<file path="config.mk">
export PLATFORM = ihp-sg13g2
export DESIGN_NAME = key_click_decoder
export DESIGN_NICKNAME = d
export VERILOG_FILES = /design/src/rtl/key_click_decoder.sv
export SDC_FILE = /design/constraint.sdc
export NUM_CORES = 1
export LEC_CHECK = 0
export BUFFER_PORTS_ARGS = -buffer_cell sg13g2_buf_2
export CAP_MARGIN = 10
export CORE_MARGIN = 24
export CORE_UTILIZATION = 47
export CTS_BUF_LIST = sg13g2_buf_8
export CTS_CLUSTER_DIAMETER = 200
export CTS_CLUSTER_SIZE = 5
export DETAILED_ROUTE_END_ITERATION = 12
export PLACE_DENSITY = 0.65
export REMOVE_ABC_BUFFERS = 1
export SLEW_MARGIN = 40
export SYNTH_ARGS = -nofsm -noshare
export SYNTH_HDL_FRONTEND = slang
export SYNTH_SLANG_ARGS = --single-unit
</file>
<file path="constraint.sdc">
create_clock -name clk_i -period 3.7 [get_ports clk_i]
set_input_delay 0.37 -clock clk_i [delete_from_list [all_inputs] [get_ports clk_i]]
set_output_delay 0.37 -clock clk_i [all_outputs]
set_load 0.02 [all_outputs]
</file>
<file path="src/rtl/key_click_decoder.sv">
// Groups debounced key-press strobes into click events (single, double, ... MAX_CLICKS)
// and presents each finished group through a one-entry valid/ready output register.
module key_click_decoder #(
  parameter int unsigned CLK_FREQ_MHZ    = 5,
  parameter int unsigned CLICK_WINDOW_US = 250000,
  parameter int unsigned MAX_CLICKS      = 3,
  localparam int unsigned W              = CLK_FREQ_MHZ * CLICK_WINDOW_US,
  localparam int unsigned CW             = $clog2(MAX_CLICKS + 1),
  localparam int unsigned TW             = $clog2(W)
) (
  input  logic          clk_i,
  input  logic          rst_i,
  input  logic          key_pressed_stb_i,
  output logic          event_valid_o,
  output logic [CW-1:0] event_clicks_o,
  input  logic          event_ready_i,
  output logic          event_dropped_o,
  output logic [7:0]    press_total_o
);

  localparam logic [TW-1:0] TimerLoad = TW'(W - 1);
  localparam logic [CW-1:0] MaxCount  = CW'(MAX_CLICKS);

  typedef enum logic [0:0] {StIdle, StCounting} state_e;

  state_e        state_q;
  logic [CW-1:0] clicks_q;
  logic [TW-1:0] timer_q;

  logic          emit;
  logic [CW-1:0] emit_clicks;
  logic [CW-1:0] clicks_inc;
  logic          can_load;

  assign clicks_inc = clicks_q + CW'(1);
  // The output register accepts new data when empty or being drained this very edge.
  assign can_load   = !event_valid_o || event_ready_i;

  always_comb begin
    emit        = 1'b0;
    emit_clicks = clicks_q;
    unique case (state_q)
      StIdle: begin
        if (key_pressed_stb_i && (MAX_CLICKS == 1)) begin
          emit        = 1'b1;
          emit_clicks = CW'(1);
        end
      end
      StCounting: begin
        if (key_pressed_stb_i) begin
          if (clicks_inc == MaxCount) begin
            emit        = 1'b1;
            emit_clicks = clicks_inc;
          end
        end else if (timer_q == '0) begin
          emit        = 1'b1;
          emit_clicks = clicks_q;
        end
      end
      default: ;
    endcase
  end

  always_ff @(posedge clk_i or posedge rst_i) begin
    if (rst_i) begin
      state_q         <= StIdle;
      clicks_q        <= '0;
      timer_q         <= '0;
      event_valid_o   <= 1'b0;
      event_clicks_o  <= '0;
      event_dropped_o <= 1'b0;
      press_total_o   <= '0;
    end else begin
      if (key_pressed_stb_i) begin
        press_total_o <= press_total_o + 8'd1;
      end

      unique case (state_q)
        StIdle: begin
          if (key_pressed_stb_i && (MAX_CLICKS != 1)) begin
            state_q  <= StCounting;
            clicks_q <= CW'(1);
            timer_q  <= TimerLoad;
          end
        end
        StCounting: begin
          if (key_pressed_stb_i) begin
            // A strobe always extends the group, even when the window just expired.
            if (clicks_inc == MaxCount) begin
              state_q  <= StIdle;
              clicks_q <= '0;
              timer_q  <= '0;
            end else begin
              clicks_q <= clicks_inc;
              timer_q  <= TimerLoad;
            end
          end else if (timer_q == '0) begin
            state_q  <= StIdle;
            clicks_q <= '0;
          end else begin
            timer_q <= timer_q - TW'(1);
          end
        end
        default: state_q <= StIdle;
      endcase

      event_dropped_o <= emit && !can_load;
      if (emit && can_load) begin
        event_valid_o  <= 1'b1;
        event_clicks_o <= emit_clicks;
      end else if (event_valid_o && event_ready_i) begin
        event_valid_o <= 1'b0;
      end
    end
  end

endmodule

</file>
<file path="ihp-sg13g2_excerpts/config.mk">
# Some lines of ihp-sg13g2/config.mk
# A value set with ?= is a default, which the design's own settings replace.
export DONT_USE_CELLS += \
sg13g2_lgcp_1 \
sg13g2_sighold \
sg13g2_slgcp_1 \
sg13g2_dfrbp_2
export CORE_MARGIN ?= 17.5
export PLACE_DENSITY ?= 0.65
export MIN_ROUTING_LAYER    ?= Metal2
export MAX_ROUTING_LAYER    ?= Metal5
</file>
<file path="ihp-sg13g2_excerpts/tech.lef">
# Some lines of ihp-sg13g2/lef/sg13g2_tech.lef
LAYER Metal2
  TYPE ROUTING ;
  DIRECTION VERTICAL ;
  PITCH 0.48 ;
  WIDTH 0.20 ;
END Metal2
LAYER Metal3
  TYPE ROUTING ;
  DIRECTION HORIZONTAL ;
  PITCH 0.42 ;
  WIDTH 0.20 ;
END Metal3
LAYER Metal4
  TYPE ROUTING ;
  DIRECTION VERTICAL ;
  PITCH 0.48 ;
  WIDTH 0.20 ;
END Metal4
LAYER Metal5
  TYPE ROUTING ;
  DIRECTION HORIZONTAL ;
  PITCH 0.42 ;
  WIDTH 0.20 ;
END Metal5
# Some lines of ihp-sg13g2/lef/sg13g2_stdcell.lef
SITE CoreSite
  CLASS CORE ;
  SIZE 0.48 BY 3.78 ;
END CoreSite
</file>
<file path="ihp-sg13g2_excerpts/setRC.tcl">
# Some lines of ihp-sg13g2/setRC.tcl
# Resistance in kohm and capacitance in pF, per um of wire. Final timing uses extracted values instead.
set_layer_rc -layer Metal2 -resistance 2.53519E-03 -capacitance 1.69121E-04
set_layer_rc -layer Metal3 -resistance 1.54329E-03 -capacitance 1.82832E-04
set_layer_rc -layer Metal4 -resistance 6.31424E-04 -capacitance 1.66454E-04
set_layer_rc -layer Metal5 -resistance 6.84051E-04 -capacitance 8.57431E-05
set_wire_rc -signal -resistance 2.07259E-03 -capacitance 1.73072E-04
set_wire_rc -clock -resistance 2.48603E-03 -capacitance 1.44812E-04
</file>
<file path="ihp-sg13g2_excerpts/cells.lib">
/* Parts of the Liberty data used for synthesis and timing (excerpt, values as in the source).
   Cells: for some kinds of gate, the type with the most total area after synthesis (run 1). It also
   covers part of the worst setup path after synthesis (run 1). Delay tables are given for some arcs
   of that path, cut to the rows and columns near its slews and loads. Of an arc's conditions, only
   those that set its delay on the path are kept. Further tables are examples, with their first few
   index points only. Everything else is left out. */
/* ihp-sg13g2/lib/sg13g2_stdcell_typ_1p20V_25C.lib */
library (sg13g2_stdcell_typ_1p20V_25C) {
  delay_model : table_lookup;
  capacitive_load_unit (1,pf);
  leakage_power_unit : "1pW";
  time_unit : "1ns";
  voltage_unit : "1V";
  nom_temperature : 25;
  nom_voltage : 1.2;
  operating_conditions (sg13g2_stdcell_typ_1p20V_25C) {
    process : 1;
    temperature : 25;
    voltage : 1.2;
  }
  power_lut_template (POWER_7x7ds1) {
    variable_1 : input_transition_time;
    variable_2 : total_output_net_capacitance;
  }
  lu_table_template (TIMING_DELAY_7x7ds1) {
    variable_1 : input_net_transition;
    variable_2 : total_output_net_capacitance;
  }
  power_lut_template (passive_POWER_7x1ds1) {
    variable_1 : input_transition_time;
  }
  cell (sg13g2_a21o_1) {
    area : 12.7008;
    pin (X) {
      direction : "output";
      function : "((A1*A2)+B1)";
      max_capacitance : 0.3;
      timing () {
        related_pin : "A2";
        timing_sense : positive_unate;
        timing_type : combinational;
        when : "!B1";
        cell_fall (TIMING_DELAY_7x7ds1) {
          index_1 ("0.0186, 0.0966, 0.174");
          index_2 ("0.001, 0.0234, 0.039");
          values ( \
            "0.100553, 0.165033, 0.201213", \
            "0.131804, 0.196942, 0.23306", \
            "0.153553, 0.220067, 0.256482" \
          );
        }
      }
    }
    pin (A1) {
      direction : "input";
      capacitance : 0.00271758;
    }
    pin (A2) {
      direction : "input";
      capacitance : 0.00280734;
    }
    pin (B1) {
      direction : "input";
      capacitance : 0.00263163;
    }
  }
  cell (sg13g2_a21oi_1) {
    area : 9.072;
    cell_leakage_power : 114.477;
    pin (Y) {
      direction : "output";
      function : "!((A1*A2)+B1)";
      max_capacitance : 0.3;
    }
    pin (A1) {
      direction : "input";
      capacitance : 0.00301392;
    }
    pin (A2) {
      direction : "input";
      capacitance : 0.00304949;
    }
    pin (B1) {
      direction : "input";
      capacitance : 0.00287829;
    }
  }
  cell (sg13g2_buf_2) {
    area : 9.072;
    pin (X) {
      direction : "output";
      function : "A";
      max_capacitance : 0.6;
      timing () {
        related_pin : "A";
        timing_sense : positive_unate;
        timing_type : combinational;
        cell_fall (TIMING_DELAY_7x7ds1) {
          index_1 ("0.0186, 0.0966, 0.174");
          index_2 ("0.001, 0.0468");
          values ( \
            "0.0610477, 0.122568", \
            "0.0973287, 0.160149", \
            "0.121182, 0.185907" \
          );
        }
      }
    }
    pin (A) {
      direction : "input";
      capacitance : 0.00261926;
    }
  }
  cell (sg13g2_dfrbpq_1) {
    area : 48.9888;
    cell_leakage_power : 510.516;
    pin (Q) {
      direction : "output";
      function : "IQ";
      max_capacitance : 0.3;
    }
    pin (CLK) {
      direction : "input";
      capacitance : 0.00276968;
      internal_power () {
        rise_power (passive_POWER_7x1ds1) {
          index_1 ("0.0186, 0.0966");
          values ( \
            "0.0110468, 0.0106605" \
          );
        }
      }
    }
    pin (D) {
      direction : "input";
      capacitance : 0.00141962;
    }
    pin (RESET_B) {
      direction : "input";
      capacitance : 0.00508666;
    }
    ff (IQ,IQN) {
      clear : "RESET_B'";
      clocked_on : "CLK";
      next_state : "D";
    }
  }
  cell (sg13g2_nand2_1) {
    area : 7.2576;
    cell_leakage_power : 81.2456;
    pin (Y) {
      direction : "output";
      function : "!(A*B)";
      max_capacitance : 0.3;
    }
    pin (A) {
      direction : "input";
      capacitance : 0.00288593;
    }
    pin (B) {
      direction : "input";
      capacitance : 0.00297812;
    }
  }
  cell (sg13g2_nor2_1) {
    area : 7.2576;
    cell_leakage_power : 82.9235;
    pin (Y) {
      direction : "output";
      function : "!(A+B)";
      max_capacitance : 0.3;
    }
    pin (A) {
      direction : "input";
      capacitance : 0.00304068;
    }
    pin (B) {
      direction : "input";
      capacitance : 0.00291906;
    }
  }
  cell (sg13g2_o21ai_1) {
    area : 9.072;
    cell_leakage_power : 126.64;
    pin (Y) {
      direction : "output";
      function : "!((A1+A2)*B1)";
      max_capacitance : 0.3;
      timing () {
        related_pin : "A1";
        timing_sense : negative_unate;
        timing_type : combinational;
        cell_fall (TIMING_DELAY_7x7ds1) {
          index_1 ("0.0186, 0.0966");
          index_2 ("0.001, 0.0234");
          values ( \
            "0.0463427, 0.141384", \
            "0.0732122, 0.176555" \
          );
        }
      }
      internal_power () {
        related_pin : "B1";
        rise_power (POWER_7x7ds1) {
          index_1 ("0.0186, 0.0966");
          index_2 ("0.001, 0.0234, 0.039");
          values ( \
            "0.00172614, 0.00224959, 0.00224182", \
            "0.00156982, 0.00200902, 0.00204874" \
          );
        }
      }
    }
    pin (A1) {
      direction : "input";
      capacitance : 0.00337155;
    }
    pin (A2) {
      direction : "input";
      capacitance : 0.0033406;
    }
    pin (B1) {
      direction : "input";
      capacitance : 0.00320963;
    }
  }
  cell (sg13g2_or4_1) {
    area : 14.5152;
    pin (X) {
      direction : "output";
      function : "(A+B+C+D)";
      max_capacitance : 0.3;
      timing () {
        related_pin : "A";
        timing_sense : positive_unate;
        timing_type : combinational;
        cell_fall (TIMING_DELAY_7x7ds1) {
          index_1 ("0.0186, 0.0966");
          index_2 ("0.001, 0.0234, 0.039");
          values ( \
            "0.186325, 0.273292, 0.314355", \
            "0.21251, 0.299456, 0.341238" \
          );
        }
      }
    }
    pin (A) {
      direction : "input";
      capacitance : 0.00258785;
    }
    pin (B) {
      direction : "input";
      capacitance : 0.00249715;
    }
    pin (C) {
      direction : "input";
      capacitance : 0.00246439;
    }
    pin (D) {
      direction : "input";
      capacitance : 0.00238229;
    }
  }
}
</file>
Cells and area after synthesis (run 1), for the excerpt's cell types.
Cells by type: dfrbpq_1 (count 36, total area 1763.6 um2); o21ai_1 (count 22, total area 199.6 um2); nor2_1 (count 22, total area 159.7 um2); a21oi_1 (count 16, total area 145.2 um2); nand2_1 (count 15, total area 108.9 um2); a21o_1 (count 5, total area 63.5 um2); or4_1 (count 4, total area 58.1 um2); buf_2 (count 2, total area 18.1 um2); types not in the excerpt (22) (count 81, total area 840.0 um2); all cells (count 203, total area 3356.6 um2).

Worst setup path after synthesis (run 1), arc by arc. No wires, ideal clock.

Path kind: register to register. Clock arrival at the launching flip-flop: 0.0000 ns.

Arc by arc: dfrbpq_1 (pins CLK -> Q, edge in and out rise -> fall, input slew 0.0000 ns, fanout 4, load 0.0101 pF, arc delay 0.1676 ns); or4_1 (pins A -> X, edge in and out fall -> fall, input slew 0.0406 ns, fanout 1, load 0.0036 pF, arc delay 0.2036 ns); buf_4 (pins A -> X, edge in and out fall -> fall, input slew 0.0438 ns, fanout 8, load 0.0251 pF, arc delay 0.0914 ns); or4_1 (pins C -> X, edge in and out fall -> fall, input slew 0.0347 ns, fanout 1, load 0.0026 pF, arc delay 0.1776 ns); buf_2 (pins A -> X, edge in and out fall -> fall, input slew 0.0408 ns, fanout 9, load 0.0266 pF, arc delay 0.1059 ns); o21ai_1 (pins A1 -> Y, edge in and out fall -> rise, input slew 0.0532 ns, fanout 1, load 0.0027 pF, arc delay 0.0912 ns); buf_2 (pins A -> X, edge in and out rise -> rise, input slew 0.0707 ns, fanout 9, load 0.0296 pF, arc delay 0.1254 ns); o21ai_1 (pins A1 -> Y, edge in and out rise -> fall, input slew 0.0718 ns, fanout 1, load 0.0028 pF, arc delay 0.0726 ns); a21o_1 (pins A2 -> X, edge in and out fall -> fall, input slew 0.0421 ns, fanout 1, load 0.0014 pF, arc delay 0.1112 ns).

Data arrival time: 1.1465 ns. Data required time: 3.5811 ns. Path slack: 2.4346 ns.

==> results of run 1 <==
-- layout by cell type, fill, tap and decap left out, drive strengths merged --
master / n
nand3b: 1
nand3: 8
a221oi: 3
xor2: 7
nand4: 5
nand2: 15
and3: 1
nor3: 6
nor2: 22
inv: 15
a21oi: 16
or4: 5
xnor2: 6
or3: 3
and2: 1
dfrbpq: 36
o21ai: 22
a22oi: 2
buf: 37
nor4: 5
nor2b: 2
a21o: 5
nand2b: 3
or2: 8
-- state kept, by name, summed over array words and instances, names as in the netlist --
register and cells:
state_q 1, event_dropped_o 1, clicks_q 2, event_valid_o 1, timer_q 21, press_total_o 8
event_clicks_o 2
-- area by class of cell --
class	instances	area, um^2	area share, %
inverter	11	59.9	1.60
sequential	36	1760	47.2
multi-input combinational	146	1450	38.8
timing repair buffer	28	230	6.17
clock inverter	4	21.8	0.583
clock buffer	9	212	5.68
-- power groups by stage --
| stage | sequential [W] | clock [W] | combinational (W) |
|---|---|---|---|
| floorplan | 0.000728 | 0 | 0.000126 |
| global placement | 0.000704 | 0 | 0.000233 |
| detailed placement | 0.000710 | 0 | 0.000236 |
| CTS | 0.000706 | 0.000292 | 0.000239 |
| global route | 0.000713 | 0.000313 | 0.000263 |
| finish | 0.000706 | 0.000288 | 0.000236 |
-- critical path: stages, from the launching register on --
cell and delay [ps]:
dfrbpq_1 200, nor4_1 340, nand3_1 340, o21ai_1 290, buf_1 200, o21ai_1 90, a21o_1 120
-- logic make-up (layout without fill, tap and decap cells) --
family                 Yosys count  after routing  synth area share, %
buffers and inverters           21             52                 4.27
AND/OR/NAND/NOR                 85             85                 23.5
XOR/XNOR                        13             13                 5.62
flip-flops                      36             36                 52.5
AO/OA/AOI/OAI                   48             48                 14.1
-- through the flow --
stage          hold WS (ps)  instance area (um^2)  instances  power, W
6_report                278                  3740        234   0.00123
2_1_floorplan           280                  3270        193  0.000853
4_1_cts                 282                  3740        234   0.00124
3_5_place_dp            274                  3500        221  0.000946
3_3_place_gp            270                  3500        221  0.000937
5_1_grt                 304                  3740        234   0.00129
-- layer usage --
| layer | wire (um) | up-vias | share of wire (%) |
|---|---|---|---|
| Metal5 | 0 | - | 0 |
| Metal4 | 138 | 0 | 2.4 |
| Metal3 | 2410 | 45 | 41 |
| Metal2 | 3290 | 694 | 56 |
| Metal1 | - | 798 | - |
-- worst paths after layout --
kind / to / slack, ps / cells after the start
max: timer_q[6] / 2000 / 6
min: press_total_o[7] / 280 / 1
max reg2reg: timer_q[6] / 2000 / 6
min reg2reg: press_total_o[7] / 280 / 1
max in group asynchronous: timer_q[17] / 2510 / 5
min in group asynchronous: timer_q[5] / 420 / 2
==> impl_metrics.json, run 1 <==
{
  "status": "finished clean",
  "die_h_um": 133,
  "power_frac_seq_pct": 57.4,
  "nWellTaps": 0,
  "antenna_found_initial": 0,
  "pwr-share-clk_pct": 23.4,
  "clk_pin_slew_ps": 30,
  "power_leakage_nw": 203,
  "grt_usage_pct": 4.79,
  "worst_slack_ps": 2000,
  "drtIter0Drc": 167,
  "core_mm2": 0.00671,
  "place_congestion": 0.457,
  "tns_ps": 0,
  "grt.busiest_layer": "Metal2",
  "synth_area_mm2": 0.00336,
  "drc_errors": 0,
  "path_max_fanout": 7,
  "critPathLaunch": "timer_q[17]",
  "ant_nets": 0,
  "ys_types": 30,
  "rows": 21,
  "cts_tree": "built",
  "power.density_mw_per_mm2": 329,
  "fin_nets": 236,
  "yosysTopAreaCellShare_pct": 52.5,
  "min_path_type": "reg -> reg",
  "fillers": 371,
  "dieWidth_um": 133,
  "report.final.slew_viol_count": 0,
  "fmax_mhz": 588,
  "metal3_usage_pct": 7.03,
  "io_buffers": 15,
  "cp_data_required_time_ps": 3750,
  "ys.flop_type": "dfrbpq_1",
  "p_sw_w": 0.000299,
  "rsz0062_at_grt": "false",
  "ctsHoldBuffers": 0,
  "cts_sinks": 36,
  "worstHoldStart": "press_total_o[7]",
  "areaGrowthSynthToFinish_pct": 11.4,
  "htreeDepth": 3,
  "clock_latency_ps": 170,
  "dp_slack_ps": 2050,
  "boundaryPins": 16,
  "wirelength_um": 5840,
  "tightest_slew_ps": 409,
  "finalCritPeriodShare_pct": 45.9,
  "synth_area_leaders": "dfrbpq_1 (53%), o21ai_1 (5.9%), nor2_1 (4.8%), a21oi_1 (4.3%), nand2_1 (3.2%)",
  "peakVddDrop_v": 0.00141,
  "cp-end-kind": "register",
  "first_pass_iters": 4,
  "die_area_mm2": 0.0176,
  "diodes": 0,
  "crit_type": "reg -> reg",
  "wire_per_inst_um": 24.9,
  "synthTopCellsByCount": "dfrbpq_1 (36), nor2_1 (22), o21ai_1 (22)",
  "ctsResizeCount": 0,
  "yosysSeqAreaShare_pct": 52.5,
  "drv_fanout": 0,
  "postCtsSetupRepairBufs": 0,
  "p_comb_share_pct": 19.2,
  "critPathArrivalTime_ps": 1750,
  "synth-seq-cells": 36,
  "relSlewSlack_pct": 83.7,
  "initial_utilization_pct": 50.1,
  "yosys_warnings": 1,
  "synth_top_area_cell": "dfrbpq_1",
  "final_hold_viol_count": 0,
  "dr_total_vias": 1537,
  "avgViaCountPerCell": 6.57,
  "clk_path_buf_depth": 2,
  "gr-usage-metal4_pct": 0,
  "dp_hpwl_um": 4360,
  "synth.avg_cell_area_um2": 16.5,
  "final_util_pct": 55.7,
  "p_int_w": 0.000931,
  "rr_startpoint": "timer_q[17]",
  "crit_path_start_kind": "register",
  "setup_viol": 0,
  "grt_max_degree": 9,
  "maxCapViolCount": 0,
  "root_buffer": "buf_8",
  "grt_overflow_total": 0,
  "cts-buffers-inserted": 9,
  "synth.most_common_cell": "dfrbpq_1",
  "grt_use_metal2_pct": 12.8,
  "finalCriticalPeriod_ps": 1700,
  "grt_pass1_wl_um": 9370,
  "first_global_vias": 1501,
  "drive_gt1_share_pct": 12.8,
  "finClkSkew_ps": 2.22,
  "postSynthCellCount": 203,
  "switching_share_pct": 24.3
}
(Power assumes the default switching activity.)
==> inputs of run 2 (changes only) <==
Settings changed: ABC_AREA set to 1, PLACE_DENSITY 0.65 to 0.68.
Clock period 3.7 ns to 1.56 ns, I/O delays scaled along.
==> run 2 against run 1 <==
Against the previous run: die area is 0.87% lower; clock power is 130% higher; synthesized cell count is 7.9% higher; core utilization is 0.86 points higher; global-route usage is 0.31 points lower; count of clock-buffer cells in the layout stayed put; hold slack worse by 62 ps; sequential cell count stayed put; largest cell class unchanged; highest routed layer unchanged.
==> impl_metrics.json, run 2 <==
{
  "status": "finished clean",
  "ctsHoldBuffers": 0,
  "clk_path_buf_depth": 2,
  "largest_register_ffs": 21,
  "synthTopCellsByCount": "nand2_1 (44), dfrbpq_1 (36), inv_1 (33)",
  "power_frac_seq_pct": 56.3,
  "relSlewSlack_pct": 87.5,
  "cp_cell_sequence": "nor2_2 -> nand4_1 -> buf_2 -> nor2_2 -> nand3_1 -> nor2b_2 -> nor2_2 -> nor2_2 -> buf_2 -> nand2_1 -> nand2_1",
  "p_int_w": 0.00234,
  "io_buffers": 15,
  "final_common_cell": "nand2_1",
  "drive_gt1_share_pct": 14.7,
  "drv_fanout": 0,
  "finalCritPeriodShare_pct": 91.3,
  "maxCapViolCount": 0,
  "diodes": 0,
  "root_buffer": "buf_8",
  "synth-seq-cells": 36,
  "antenna_found_initial": 0,
  "synth.most_common_cell": "nand2_1",
  "peakVddDrop_v": 0.00698,
  "synth_area_mm2": 0.00331,
  "power_w": 0.00313,
  "cp_slowest_cell": "dfrbpq_1",
  "synth_top_area_cell": "dfrbpq_1",
  "wirelength_um": 5360,
  "p_comb_share_pct": 22.1,
  "drc_errors": 0,
  "drtIter0Drc": 79,
  "dr_total_vias": 1507,
  "cp-end-kind": "register",
  "die_h_um": 132,
  "first_global_vias": 1495,
  "wire_per_inst_um": 20.7,
  "ctsResizeCount": 0,
  "postCtsSetupRepairBufs": 0,
  "yosysTopAreaCellShare_pct": 53.3,
  "clk_pin_slew_ps": 30,
  "ys.flop_type": "dfrbpq_1",
  "htreeDepth": 3,
  "reg.largest.list": "timer_q: 21 flops, press_total_o: 8 flops",
  "ys_types": 22,
  "power_leakage_nw": 196,
  "rows": 21,
  "cts-buffers-inserted": 9,
  "clock_latency_ps": 170,
  "tns_ps": 0,
  "grt_overflow_total": 0,
  "synth.avg_cell_area_um2": 15.1,
  "synth_area_leaders": "dfrbpq_1 (53%), nand2_1 (9.6%), o21ai_1 (5.5%), inv_1 (5.4%), nand3_1 (4.4%)",
  "die_area_mm2": 0.0174,
  "yosysSeqAreaShare_pct": 53.3,
  "crit_top_cell": "nor2_2",
  "nWellTaps": 0,
  "final_hold_viol_count": 0,
  "cts_tree": "built",
  "p_sw_w": 0.000797,
  "worstHoldStart": "key_pressed_stb_i",
  "power.density_mw_per_mm2": 835,
  "areaGrowthSynthToFinish_pct": 13.3,
  "cp_data_required_time_ps": 1610,
  "grt_usage_pct": 4.47,
  "hold_ws_ps": 217,
  "first_pass_iters": 4,
  "fin_nets": 261,
  "rr_startpoint": "timer_q[0]",
  "critPathArrivalTime_ps": 1480,
  "final_cell_mix": "nand2_1 (44), inv_1 (37), dfrbpq_1 (36), o21ai_1 (20), buf_2 (19)",
  "core_mm2": 0.00663,
  "postSynthCellCount": 219,
  "switching_share_pct": 25.4,
  "finClkSkew_ps": 2.58,
  "grt_max_degree": 9,
  "min_path_type": "in -> reg",
  "critPathLaunch": "timer_q[0]",
  "avgViaCountPerCell": 5.82,
  "fmax_mhz": 702,
  "path_max_fanout": 7,
  "critical_path.max_stage_delay_ps": 190,
  "cts_sinks": 36,
  "rsz0062_at_grt": "false",
  "yosys_warnings": 1,
  "setup_viol": 0,
  "ant_nets": 0,
  "dp_hpwl_um": 4140,
  "crit_type": "reg -> reg",
  "dieWidth_um": 132,
  "initial_utilization_pct": 49.9,
  "place_congestion": 0.484,
  "tightest_slew_ps": 314,
  "boundaryPins": 16,
  "top_register": "timer_q",
  "grt_pass1_wl_um": 8670,
  "pwr-share-clk_pct": 21.5,
  "finalCriticalPeriod_ps": 1420,
  "report.final.slew_viol_count": 0,
  "crit_path_start_kind": "register"
}
[run 2: cell types whose count changed after synthesis, sizes merged, moves of 7 or more]
cell,previous run,this run
a21oi,16,8
buf,10,3
inv,11,33
nand2,15,47
nand3,8,16
or2,8,0
[run 2: power groups by stage]
stage / Clock (W) / Sequential [W] / Combinational (W)
6_report: 0.000675 / 0.00176 / 0.000693
5_1_grt: 0.000733 / 0.00179 / 0.000777
4_1_cts: 0.000693 / 0.00177 / 0.000696
3_5_place_dp: 0 / 0.00178 / 0.000689
3_3_place_gp: 0 / 0.00177 / 0.000682
2_1_floorplan: 0 / 0.00182 / 0.000411
[run 2: worst paths after layout]
check	cells after the start	end	slack, ps
worst max-delay path	11	timer_q[17]	140
max in group asynchronous	4	event_dropped_o	790
worst min-delay path	3	clicks_q[1]	220
worst max register to register	11	timer_q[17]	140
worst min register to register	1	press_total_o[7]	280
min in group asynchronous	2	timer_q[17]	360
[run 2: cell type report]
type	count	area [um^2]
Fill cell	384	2880
Clock buffer	9	212
Timing Repair Buffer	30	252
Sequential cell	36	1760
Multi-Input combinational cell	147	1320
Clock inverter	4	21.8
Inverter	33	180
[run 2: routing by layer]
metal	vias up	wire length [um]	track usage (%)
Metal5	-	0	0
Metal3	15	2420	7.38
Metal4	0	76	0
Metal1	817	-	-
Metal2	675	2860	10.9
[run 2: cell families (layout without fill, tap and decap cells)]
| group | Yosys count | count (layout) | synth area share, % |
|---|---|---|---|
| simple gates | 102 | 102 | 25.7 |
| compound gates | 37 | 37 | 10.7 |
| flops | 36 | 36 | 53.3 |
| buf+inv | 36 | 76 | 6.80 |
| xor+xnor | 8 | 8 | 3.51 |
[run 2: stage by stage]
stage / utilization (%) / worst slack, ps / instance area, um^2 / cells
after global routing: 56.6 / 32.0 / 3750 / 259
after floorplan: - / 285 / 3270 / 216
final: 56.6 / 136 / 3750 / 259
after detailed placement: 52.9 / 105 / 3510 / 245
after global placement: 52.9 / 180 / 3510 / 245
after CTS: 56.5 / 97.8 / 3740 / 258
[run 2: critical path: cells and delay by family, from the launching register on]
kind	cells	cell delay (ps)
flip-flops	1	190
AND/OR/NAND/NOR	9	840
buffers and inverters	2	270
